### config.mk
export PLATFORM = asap7
export DESIGN_NAME = reg_preload_writer
export DESIGN_NICKNAME = d
export VERILOG_FILES = /design/src/rtl/mips_pkg.sv /design/src/rtl/seq_value_gen.sv /design/src/rtl/reg_preload_writer.sv
export SDC_FILE = /design/constraint.sdc
export NUM_CORES = 1
export LEC_CHECK = 0
export BUFFER_PORTS_ARGS = -buffer_cell BUFx2_ASAP7_75t_R
export CORE_ASPECT_RATIO = 0.6
export CORE_UTILIZATION = 45
export CORNER = TC
export CTS_CLUSTER_SIZE = 28
export DETAILED_ROUTE_END_ITERATION = 12
export MAX_ROUTING_LAYER = M5
export PLACE_DENSITY = 0.67
export SYNTH_ARGS = -nofsm -noshare
export SYNTH_HDL_FRONTEND = slang
export SYNTH_SLANG_ARGS = --single-unit
### constraint.sdc
# times in ps, capacitances in fF
create_clock -name i_clk -period 840 [get_ports i_clk]
set_input_delay 0 -clock i_clk [delete_from_list [all_inputs] [get_ports i_clk]]
set_output_delay 0 -clock i_clk [all_outputs]
set_load 5 [all_outputs]
### src/rtl/mips_pkg.sv
// Shared MIPS core definitions: register-file geometry and preload engine states.
package mips_pkg;

   localparam int unsigned REG_ADDR_W = 5;
   localparam int unsigned REG_DATA_W = 32;
   localparam logic [REG_ADDR_W-1:0] REG_ZERO = '0;

   // VERIFY is only reachable when REG_PRELOAD_VERIFY_EN is defined
   typedef enum logic [2:0] {
      StIdle,
      StDrain,
      StWrite,
      StVerify,
      StDone
   } preload_state_e;

endpackage

### src/rtl/seq_value_gen.sv
// Arithmetic sequence generator: holds the current register address and value,
// plus the latched range/base/step so the sequence can be replayed.
module seq_value_gen #(
   parameter int unsigned ADDR_W = 5,
   parameter int unsigned DATA_W = 32
) (
   input  logic              i_clk,
   input  logic              i_rst_n,
   input  logic              i_load,
   input  logic              i_restart,
   input  logic              i_advance,
   input  logic [ADDR_W-1:0] i_first,
   input  logic [ADDR_W-1:0] i_last,
   input  logic [DATA_W-1:0] i_base,
   input  logic [DATA_W-1:0] i_step,
   output logic [ADDR_W-1:0] o_cur,
   output logic [DATA_W-1:0] o_acc,
   output logic              o_last
);

   logic [ADDR_W-1:0] r_first;
   logic [ADDR_W-1:0] r_last;
   logic [DATA_W-1:0] r_base;
   logic [DATA_W-1:0] r_step;
   logic [ADDR_W-1:0] r_cur;
   logic [DATA_W-1:0] r_acc;

   // Load captures a new job, restart rewinds it, advance steps unless at the end
   always_ff @(posedge i_clk or negedge i_rst_n) begin
      if (!i_rst_n) begin
         r_first <= '0;
         r_last  <= '0;
         r_base  <= '0;
         r_step  <= '0;
         r_cur   <= '0;
         r_acc   <= '0;
      end else if (i_load) begin
         r_first <= i_first;
         r_last  <= i_last;
         r_base  <= i_base;
         r_step  <= i_step;
         r_cur   <= i_first;
         r_acc   <= i_base;
      end else if (i_restart) begin
         r_cur <= r_first;
         r_acc <= r_base;
      end else if (i_advance && !o_last) begin
         // holding at the last element keeps address 31 from wrapping to 0
         r_cur <= r_cur + ADDR_W'(1);
         r_acc <= r_acc + r_step;
      end
   end

   // Current element and end-of-range flag
   always_comb begin
      o_cur  = r_cur;
      o_acc  = r_acc;
      o_last = (r_cur == r_last);
   end

endmodule

### src/rtl/reg_preload_writer.sv
// Register-file preload engine: stalls the pipeline, drains, then writes an
// arithmetic sequence into a register range, one register per cycle.
// Optional readback check of the written range: define REG_PRELOAD_VERIFY_EN.
module reg_preload_writer
   import mips_pkg::*;
#(
   parameter int unsigned ADDR_W       = REG_ADDR_W,
   parameter int unsigned DATA_W       = REG_DATA_W,
   parameter int unsigned DRAIN_CYCLES = 4
) (
   input  logic              i_clk,
   input  logic              i_rst_n,
   input  logic              i_start,
   input  logic [ADDR_W-1:0] i_first_reg,
   input  logic [ADDR_W-1:0] i_last_reg,
   input  logic [DATA_W-1:0] i_base,
   input  logic [DATA_W-1:0] i_step,
   output logic              o_busy,
   output logic              o_done,
   output logic              o_stall_pipe,
   output logic              o_rf_we,
   output logic [ADDR_W-1:0] o_rf_waddr,
   output logic [DATA_W-1:0] o_rf_wdata,
   output logic [ADDR_W-1:0] o_rf_raddr,
   input  logic [DATA_W-1:0] i_rf_rdata,
   output logic              o_err
);

   localparam int unsigned CNT_W = (DRAIN_CYCLES > 1) ? $clog2(DRAIN_CYCLES) : 1;

   preload_state_e r_state, w_state_d;
   logic [CNT_W-1:0]  r_cnt;
   logic              r_last_out;   // element just placed on the write port was the last
   logic              r_we;
   logic [ADDR_W-1:0] r_waddr;
   logic [DATA_W-1:0] r_wdata;
   logic              r_err;

   logic              w_load, w_restart, w_advance;
   logic              w_we_d;
   logic [ADDR_W-1:0] w_cur;
   logic [DATA_W-1:0] w_acc;
   logic              w_gen_last;

   seq_value_gen #(
      .ADDR_W (ADDR_W),
      .DATA_W (DATA_W)
   ) u_gen (
      .i_clk     (i_clk),
      .i_rst_n   (i_rst_n),
      .i_load    (w_load),
      .i_restart (w_restart),
      .i_advance (w_advance),
      .i_first   (i_first_reg),
      .i_last    (i_last_reg),
      .i_base    (i_base),
      .i_step    (i_step),
      .o_cur     (w_cur),
      .o_acc     (w_acc),
      .o_last    (w_gen_last)
   );

   // State register
   always_ff @(posedge i_clk or negedge i_rst_n) begin
      if (!i_rst_n) r_state <= StIdle;
      else          r_state <= w_state_d;
   end

   // Next-state logic
   always_comb begin
      w_state_d = r_state;
      unique case (r_state)
         StIdle: begin
            if (i_start) w_state_d = (i_first_reg <= i_last_reg) ? StDrain : StDone;
         end
         StDrain: begin
            if (r_cnt == CNT_W'(DRAIN_CYCLES - 1)) w_state_d = StWrite;
         end
         StWrite: begin
`ifdef REG_PRELOAD_VERIFY_EN
            if (r_last_out) w_state_d = StVerify;
`else
            if (r_last_out) w_state_d = StDone;
`endif
         end
         StVerify: begin
            if (w_gen_last) w_state_d = StDone;
         end
         StDone:  w_state_d = StIdle;
         default: w_state_d = StIdle;
      endcase
   end

   // Output decode and sequencer control
   always_comb begin
      o_busy       = (r_state != StIdle);
      o_stall_pipe = (r_state != StIdle);
      o_done       = (r_state == StDone);
      w_load       = (r_state == StIdle) && i_start;
`ifdef REG_PRELOAD_VERIFY_EN
      w_restart    = (r_state == StWrite) && (w_state_d == StVerify);
      w_advance    = (w_state_d == StWrite) || (r_state == StVerify);
      o_rf_raddr   = (r_state == StVerify) ? w_cur : '0;
`else
      w_restart    = 1'b0;
      w_advance    = (w_state_d == StWrite);
      o_rf_raddr   = '0;
`endif
      // $zero still consumes its slot and value, it just is never written
      w_we_d       = (w_state_d == StWrite) && (w_cur != ADDR_W'(REG_ZERO));
      o_rf_we      = r_we;
      o_rf_waddr   = r_waddr;
      o_rf_wdata   = r_wdata;
      o_err        = r_err;
   end

   // Drain counter, write-port registers and end-of-range tracking
   always_ff @(posedge i_clk or negedge i_rst_n) begin
      if (!i_rst_n) begin
         r_cnt      <= '0;
         r_last_out <= 1'b0;
         r_we       <= 1'b0;
         r_waddr    <= '0;
         r_wdata    <= '0;
      end else begin
         r_cnt      <= (r_state == StDrain) ? r_cnt + CNT_W'(1) : '0;
         r_last_out <= (w_state_d == StWrite) && w_gen_last;
         r_we       <= w_we_d;
         r_waddr    <= (w_state_d == StWrite) ? w_cur : '0;
         r_wdata    <= (w_state_d == StWrite) ? w_acc : '0;
      end
   end

`ifdef REG_PRELOAD_VERIFY_EN
   logic [DATA_W-1:0] w_expect;
   assign w_expect = (w_cur == ADDR_W'(REG_ZERO)) ? '0 : w_acc;

   // Sticky readback mismatch flag, cleared by the next accepted start
   always_ff @(posedge i_clk or negedge i_rst_n) begin
      if (!i_rst_n)                                          r_err <= 1'b0;
      else if (w_load)                                       r_err <= 1'b0;
      else if ((r_state == StVerify) && (i_rf_rdata != w_expect)) r_err <= 1'b1;
   end
`else
   logic w_unused_rdata;
   assign w_unused_rdata = ^i_rf_rdata;
   assign r_err = 1'b0;
`endif

endmodule

==> metrics.yaml, run 1 <==
run_status: "completed"
power-per-cell-area_mw_per_mm2: 9040
combinationalPowerShare_pct: 62.0
drt-pass1-iter-count: 4
setup.reg_to_reg.worst_slack_ps: 331
layout_common_cells: "BUFx2 (434), DFFASRHQNx1 (118), TIEHIx1 (118)"
maxClockFrequency_ghz: 1.97
synth-main-ff-cell: "DFFASRHQNx1"
final_common_cell: "BUFx2"
cts_num_sinks: 118
crit_type: "flip-flop to flip-flop"
postSynthCellCount: 872
peakVddDrop_uv: 2710
h-tree-depth: 4
tritoncts: "built"
start_util_pct: 45.7
grt_first_pass_wirelength_um: 4320
clock_tree.buffer_depth: 2
place.detailed.hpwl_um: 1860
r2r-end: "u_gen.o_acc[11]"
first_global_vias: 8756
placement_rows: 46
tightestPinTransition_ps: 209
cap_viol_max_count: 0
cts-hold-fix-buffers: 236
worstHoldPathType: "primary input to flip-flop"
endpoint_kind: "flip-flop"
pwr-share-clk_pct: 13.5
setup-tns-final_ps: 0
hold_path_end: "u_gen.r_step[26]"
power_frac_seq_pct: 24.5
wirelength_um: 2800
tritoncts.num_buffers: 17
syn_to_final_growth_pct: 33.8
setup.worst_path.start_class: "flip-flop"
setup_viol_count_final: 0
grt_max_degree: 64
r2r_start: "u_gen.o_cur[0]"
ant_nets: 0
post_synth_num_cell_types: 43
relSlewSlack_pct: 34.7
routed_wire_length_per_instance_um: 1.88
synthesized_area_divided_by_synthesized_cell_count_um2: 0.137
die_width_um: 23.0
drc: 0
switching_share_pct: 41.0
async_flop_share_pct: 100
rsz0062_at_grt: "no"
final_net_count: 1492
mappedNetlistArea_um2: 119
clock-skew-final_ps: 6.44
report.final.slew_viol_count: 0
io_count: 156
post-cts-setup-buffer-count: 0
synth_seq_cells: 118
die_height_um: 14.6
core_region_um2: 260
globalplace.congestion: 0.652
arrival_time_at_the_worst_endpoint_ps: 575
groute.usage.overall_pct: 13.1
io_buffer_count: 117
totalPowerFinal_mw: 1.44
leakage_nw: 117
worstSkewPairLatency_ps: 87
timing_hold_violations_final: 0
switchingPower_mw: 0.590
hp-start: "i_step[26]"
detailroute.via_count: 9750
antenna_cells: 0
ys.warnings.count: 1
register_area_share_after_synthesis_pct: 37.6
die_area_um2: 336
critical_path_peak_fanout: 30
reg2reg_depth: 9
clkSlewWorstSetupHoldPaths_ps: 15
fraction_of_final_layout_cells_with_drive_strength_greater_than_1_pct: 52.3
detail_route.vias_per_cell: 6.56
dr.first_iter.drc_count: 222
p_int_mw: 0.849
grt.overflow.total: 0
clk_root_buffer_cell: "BUFx4"
final.period_utilization_pct: 60.6
fin_crit_ps: 509
fillers: 1400
worstPathRequired_ps: 906
hold_path_depth: 6
[final cells by class]
class / instances / area [um^2] / share of cell area (%)
inverter: 102 / 4.46 / 2.80
tie: 124 / 5.42 / 3.41
clock buffer: 27 / 5.03 / 3.16
clock inverter: 4 / 0.350 / 0.220
sequential: 118 / 44.7 / 28.1
timing repair buffer: 438 / 32.1 / 20.2
multi-input combinational: 581 / 64.5 / 40.5
tap: 92 / 2.68 / 1.68
[critical path, cell delays in order, from the launching register on]
cell and delay, ps:
DFFASRHQNx1 92, XOR2x2 40, OR5x1 57, INVx1 25
OR2x2 77, INVx1 81, AND2x2 45, XNOR2x2 28
OA21x2 20, BUFx2 18
[Yosys cell counts, types with 12 or more instances]
cell type,n,area [um^2]
NAND2x1,37,3.24
DFFASRHQNx1,118,44.7
OA211x2,16,1.87
OR2x2,41,3.59
AO21x1,70,6.12
OA21x2,48,4.90
MAJx2,32,4.20
XOR2x2,42,6.74
AND2x2,28,2.45
NOR2x1,78,6.82
AND3x1,26,2.27
BUFx2,59,4.30
OR3x1,26,2.27
XNOR2x2,26,4.17
AOI21x1,12,1.40
INVx1,102,4.46
OAI21x1,19,2.22
OR4x1,12,1.22
[metrics by stage]
step	instance area [um^2]	worst slack, ps	hold slack, ps	utilization (%)	cells
after global routing	159	316	-0.850	61.2	1486
after floorplan	124	424	-21.2	-	994
after detailed placement	131	355	24.8	50.2	1138
final	159	331	4.09	61.2	1486
after global placement	131	362	24.6	50.2	1138
after CTS	153	335	-43.8	58.9	1405
[flip-flops by register name, indices dropped and copies added (netlist names)]
register,cells
u_gen.o_acc,32
u_gen.r_last,5
r_last_out,1
u_gen.o_cur,5
r_state,3
u_gen.r_step,32
r_cnt,2
o_rf_wdata,32
o_rf_waddr,5
o_rf_we,1
[power groups by stage]
stage / clock, mW / sequential, mW / combinational [mW]
after global routing: 0.202 / 0.360 / 0.932
final: 0.194 / 0.353 / 0.893
after detailed placement: 0 / 0.354 / 0.799
after global placement: 0 / 0.353 / 0.793
after CTS: 0.195 / 0.352 / 0.878
after floorplan: 0 / 0.289 / 0.798
[cell families after synthesis]
group | synth area share, %
AO/OA/AOI/OAI | 19.9
XOR/XNOR | 9.45
adder cells (fa/ha/maj) | 3.82
buffers and inverters | 8.19
flip-flops | 37.6
other | 0.0735
AND/OR/NAND/NOR | 21.0
[worst max path at each step]
stage                         from               to  slack (ps)  cells past startpoint
floorplan           u_gen.o_acc[1]  u_gen.o_acc[28]         424                     11
finish              u_gen.o_cur[0]  u_gen.o_acc[11]         331                      9
CTS                 u_gen.o_cur[0]  u_gen.o_acc[11]         335                      9
global route        u_gen.o_cur[0]   u_gen.o_acc[9]         316                      9
global placement    u_gen.o_cur[0]  u_gen.o_acc[14]         362                      8
detailed placement  u_gen.o_cur[0]  u_gen.o_acc[14]         355                      8
[routing by layer]
metal  up-vias  track usage, %  wire (um)
M7           -               -          0
M6           0               -          0
M5           0            2.59         77
M4          98            3.53        263
M3         556            17.8       1260
M2        5327            25.8       1200
M1        3769               -          -
(Power assumes the default switching activity.)
==> run 2, diff against run 1 <==
clock period = 530 ps   (was 840 ps; I/O delays follow)
==> run 2 against run 1 <==
Compared with the run above: first-iteration DRC count shrank 25%; via count about the same; critical endpoint is now u_gen.o_acc[10]; clock skew up 0.61 ps; clock power increased by 57%; clock-buffer cell count decreased by 3.
==> metrics.yaml, run 2 (same netlist as run 1, synthesis figures left out) <==
peakVddDrop_uv: 5020
area_taken_by_multi_input_logic_gates_um2: 64.5
hold_path_end: "u_gen.o_acc[22]"
relSlewSlack_pct: 45.1
report.final.slew_viol_count: 0
postPlaceCellArea_um2: 131
fin_crit_ps: 475
r2r-end: "u_gen.o_acc[10]"
post-cts-setup-buffer-count: 0
clock-skew-final_ps: 7.05
place_worst_setup_slack_ps: 70.3
detail_route.vias_per_cell: 6.53
cap_viol_max_count: 0
post-route-cell-area_um2: 160
clk_root_buffer_cell: "BUFx4"
die_width_um: 23.0
placement_rows: 46
io_buffer_count: 117
grt.overflow.total: 0
grt_max_degree: 78
h-tree-depth: 4
ant_nets: 0
rsz0062_at_grt: "no"
fillers: 1423
switching_share_pct: 41.4
setup.worst_path.start_class: "flip-flop"
tritoncts: "built"
drt-pass1-iter-count: 4
core_region_um2: 260
layout_common_cells: "BUFx2 (435), DFFASRHQNx1 (118), TIEHIx1 (118)"
combinationalPowerShare_pct: 62.1
leakage_nw: 117
worstHoldPathType: "primary input to flip-flop"
tightestPinTransition_ps: 176
grt_first_pass_wirelength_um: 4250
syn_to_final_growth_pct: 34.2
die_height_um: 14.6
layout.area.seq_um2: 44.7
first_global_vias: 8637
power_frac_seq_pct: 24.5
fin_hold_ws_ps: 5.45
r2r_start: "u_gen.o_cur[1]"
globalplace.congestion: 0.665
pwr-share-clk_pct: 13.3
drc: 0
hp-start: "i_base[22]"
reg2reg_depth: 9
setup-tns-final_ps: 0
endpoint_kind: "flip-flop"
tritoncts.num_buffers: 17
io_count: 156
start_util_pct: 45.7
place.detailed.hpwl_um: 1880
routed_wire_length_per_instance_um: 1.87
final_net_count: 1498
power-per-cell-area_mw_per_mm2: 14200
antenna_cells: 0
p_int_mw: 1.33
arrival_time_at_the_worst_endpoint_ps: 541
worstSkewPairLatency_ps: 87
critical_path_peak_fanout: 23
switchingPower_mw: 0.943
cts-hold-fix-buffers: 236
run_status: "completed"
worstPathRequired_ps: 596
maxClockFrequency_ghz: 2.11
groute.usage.overall_pct: 12.9
crit_type: "flip-flop to flip-flop"
detailroute.via_count: 9748
timing_hold_violations_final: 0
hold_path_depth: 6
final.period_utilization_pct: 89.6
setup_viol_count_final: 0
dr.first_iter.drc_count: 167
final_common_cell: "BUFx2"
finish.utilization_pct: 61.4
die_area_um2: 336
fraction_of_final_layout_cells_with_drive_strength_greater_than_1_pct: 52.5
cts_num_sinks: 118
finalWorstSetupSlack_ps: 55.1
setup.reg_to_reg.worst_slack_ps: 55
clock_tree.buffer_depth: 2
wirelength_um: 2800
clkSlewWorstSetupHoldPaths_ps: 15
## run 2: area by class of cell
type                       count  share of cell area (%)
timing repair buffer         444                    20.5
tap                           92                    1.68
sequential                   118                    28.0
tie                          124                    3.39
inverter                     102                    2.79
clock buffer                  24                    2.86
multi-input combinational    581                    40.4
clock inverter                 8                   0.456
## run 2: how the worst max path moves through the flow
stage / from / end
floorplan: u_gen.o_acc[1] / u_gen.o_acc[28]
global placement: u_gen.o_cur[1] / u_gen.o_acc[14]
detailed placement: u_gen.o_cur[1] / u_gen.o_acc[14]
CTS: u_gen.o_cur[1] / u_gen.o_acc[11]
global route: u_gen.o_cur[0] / u_gen.o_acc[9]
finish: u_gen.o_cur[1] / u_gen.o_acc[10]
## run 2: layer usage
metal  routed length (um)  global-route usage (%)  up-vias  part of all wire [%]
M7                      0                       -        -                     0
M6                      0                       -        0                     0
M5                     89                    2.60        0                   3.2
M4                    277                    3.17       97                   9.9
M3                   1230                    17.1      553                    44
M2                   1200                    25.8     5317                    43
M1                      -                       -     3781                     -
## run 2: metrics by stage
| step | instances | power, mW |
|---|---|---|
| 2_1_floorplan | 994 | 1.72 |
| 3_3_place_gp | 1142 | 1.82 |
| 3_5_place_dp | 1142 | 1.83 |
| 4_1_cts | 1410 | 2.25 |
| 5_1_grt | 1493 | 2.36 |
| 6_report | 1493 | 2.28 |
## run 2: critical path, stage by stage, from the launching register on
cell and delay [ps]:
DFFASRHQNx1 88, XOR2x2 38, OR5x1 61, INVx1 24, OR2x2 63, INVx1 68, AND2x2 43, XNOR2x2 28
OA21x2 20, BUFx2 17
## run 2: power by group through the flow
| stage | clock network [mW] | logic, mW | registers [mW] |
|---|---|---|---|
| floorplan | 0 | 1.27 | 0.457 |
| global placement | 0 | 1.26 | 0.561 |
| detailed placement | 0 | 1.27 | 0.562 |
| CTS | 0.306 | 1.39 | 0.558 |
| global route | 0.317 | 1.47 | 0.570 |
| finish | 0.304 | 1.41 | 0.559 |
==> run 3, diff against run 2 <==
CELL_PAD_IN_SITES_DETAIL_PLACEMENT = 1   (was default)
CELL_PAD_IN_SITES_GLOBAL_PLACEMENT = 1   (was default)
PLACE_DENSITY = 0.8   (was 0.67)
==> run 3 against run 2 <==
Compared with the run above: non-clock buffer count is 10 lower; via count rose by 3.9%; worst setup slack lost 15 ps; first-iteration DRC count increased by 42%; sequential power grew 0.9%; critical endpoint is now u_gen.o_acc[11]; largest cell class unchanged; largest power group unchanged; highest routed layer unchanged.
==> metrics.yaml, run 3 (same netlist as run 1, synthesis figures left out) <==
crit_path_max_incr_delay_ps: 93
start_util_pct: 45.7
cap_viol_max_count: 0
drc: 0
tritoncts.num_buffers: 17
critical_path.slowest_cell: "DFFASRHQNx1"
worstHoldPathType: "primary input to flip-flop"
die_area_um2: 336
drt-pass1-iter-count: 4
reg2reg_depth: 9
wirelength_um: 3350
totalPowerFinal_mw: 2.31
cp_common_cell: "INVx1"
run_status: "completed"
detailroute.via_count: 10100
io_buffer_count: 117
hp-start: "i_step[17]"
worstSkewPairLatency_ps: 87
cp_cell_sequence: "XOR2x2 -> OR5x1 -> INVx1 -> OR2x2 -> INVx1 -> AND2x2 -> XNOR2x2 -> OA21x2 -> BUFx2"
maxClockFrequency_ghz: 2.04
worstPathRequired_ps: 598
grt.overflow.total: 0
syn_to_final_growth_pct: 33.5
place.detailed.hpwl_um: 2000
cts_num_sinks: 118
clk_root_buffer_cell: "BUFx4"
area_taken_by_multi_input_logic_gates_um2: 64.5
rsz0062_at_grt: "no"
final.period_utilization_pct: 92.4
power-per-cell-area_mw_per_mm2: 14500
setup_viol_count_final: 0
final_common_cell: "BUFx2"
critical_path_peak_fanout: 24
fraction_of_final_layout_cells_with_drive_strength_greater_than_1_pct: 52.2
setup.reg_to_reg.worst_slack_ps: 40
die_height_um: 14.6
timing_hold_violations_final: 0
hold_path_depth: 6
r2r-end: "u_gen.o_acc[11]"
detail_route.vias_per_cell: 6.83
io_count: 156
clock_tree.buffer_depth: 2
arrival_time_at_the_worst_endpoint_ps: 557
clkSlewWorstSetupHoldPaths_ps: 14
layout_common_cells: "BUFx2 (427), DFFASRHQNx1 (118), TIEHIx1 (118)"
grt_first_pass_wirelength_um: 4790
final_net_count: 1488
hold_path_end: "u_gen.r_step[17]"
grt_max_degree: 71
setup.worst_path.start_class: "flip-flop"
routed_wire_length_per_instance_um: 2.26
m2_length_um: 1320
tritoncts: "built"
fillers: 2038
core_region_um2: 260
antenna_cells: 0
first_global_vias: 9158
fin_crit_ps: 490
relSlewSlack_pct: 23.8
groute.usage.overall_pct: 14.7
wire_length_on_m3_um: 1650
ant_nets: 0
dr.first_iter.drc_count: 237
peakVddDrop_uv: 4750
r2r_start: "u_gen.o_cur[0]"
setup-tns-final_ps: 0
endpoint_kind: "flip-flop"
post-cts-setup-buffer-count: 0
crit_type: "flip-flop to flip-flop"
clock-skew-final_ps: 6.04
layout.area.seq_um2: 44.7
leakage_nw: 117
globalplace.congestion: 0.653
placement_rows: 46
tightestPinTransition_ps: 244
m4_wirelength_um: 284
h-tree-depth: 4
report.final.slew_viol_count: 0
die_width_um: 23.0
run 3: cell types whose count changed in the layout (fill, tap and decap cells not counted), sizes merged:
cell | previous run | this run
BUF | 468 | 458
run 3: repair_timing:
item,4_1_cts,5_1_grt
hold buffers,237,73
gates resized for setup,0,0
endpoints found under the hold margin,127,43
run 3: worst max path at each step:
stage,slack (ps),from,end
2_1_floorplan,114,u_gen.o_acc[1],u_gen.o_acc[28]
3_3_place_gp,74,u_gen.o_cur[0],u_gen.o_acc[22]
3_5_place_dp,68,u_gen.o_cur[0],u_gen.o_acc[22]
4_1_cts,50,u_gen.o_cur[0],u_gen.o_acc[11]
5_1_grt,19,u_gen.o_cur[0],u_gen.o_acc[10]
6_report,40,u_gen.o_cur[0],u_gen.o_acc[11]
run 3: routing by layer:
metal	track usage, %	part of all wire (%)
M5	2.52	2.6
M3	22.4	49
M6	-	0
M7	-	0
M2	26.9	40
M4	3.17	8.5
run 3: layout make-up:
type                       instances  share of cell area [%]
multi-input combinational        581                    40.6
sequential                       118                    28.1
timing repair buffer             434                    20.0
tie                              124                    3.41
clock buffer                      24                    2.88
inverter                         102                    2.81
tap                               92                    1.69
clock inverter                     8                   0.459
run 3: worst max-delay path: cells and delay by family (launching register included):
kind	cells	cell delay, ps
DFF	1	93
and+or+nand+nor	3	165
buffers and inverters	3	116
xor gates and xnor gates	2	69
AOI/OAI and AO/OA	1	20
run 3: through the flow:
step / utilization [%] / setup slack, ps / hold slack [ps] / cells / area, um^2
2_1_floorplan: - / 114 / -21.2 / 994 / 124
6_report: 61.1 / 40.4 / 3.22 / 1483 / 159
5_1_grt: 61.1 / 19.4 / -0.383 / 1483 / 159
3_3_place_gp: 50.4 / 74.3 / 24.5 / 1141 / 131
3_5_place_dp: 50.4 / 68.1 / 24.8 / 1141 / 131
4_1_cts: 59.0 / 49.6 / -41.9 / 1410 / 154
run 3: power by group:
part / internal [mW] / total, mW / switching (mW)
Combinational: 0.778 / 1.44 / 0.662
Clock: 0.184 / 0.308 / 0.124
Sequential: 0.374 / 0.564 / 0.190
Total: 1.34 / 2.31 / 0.976
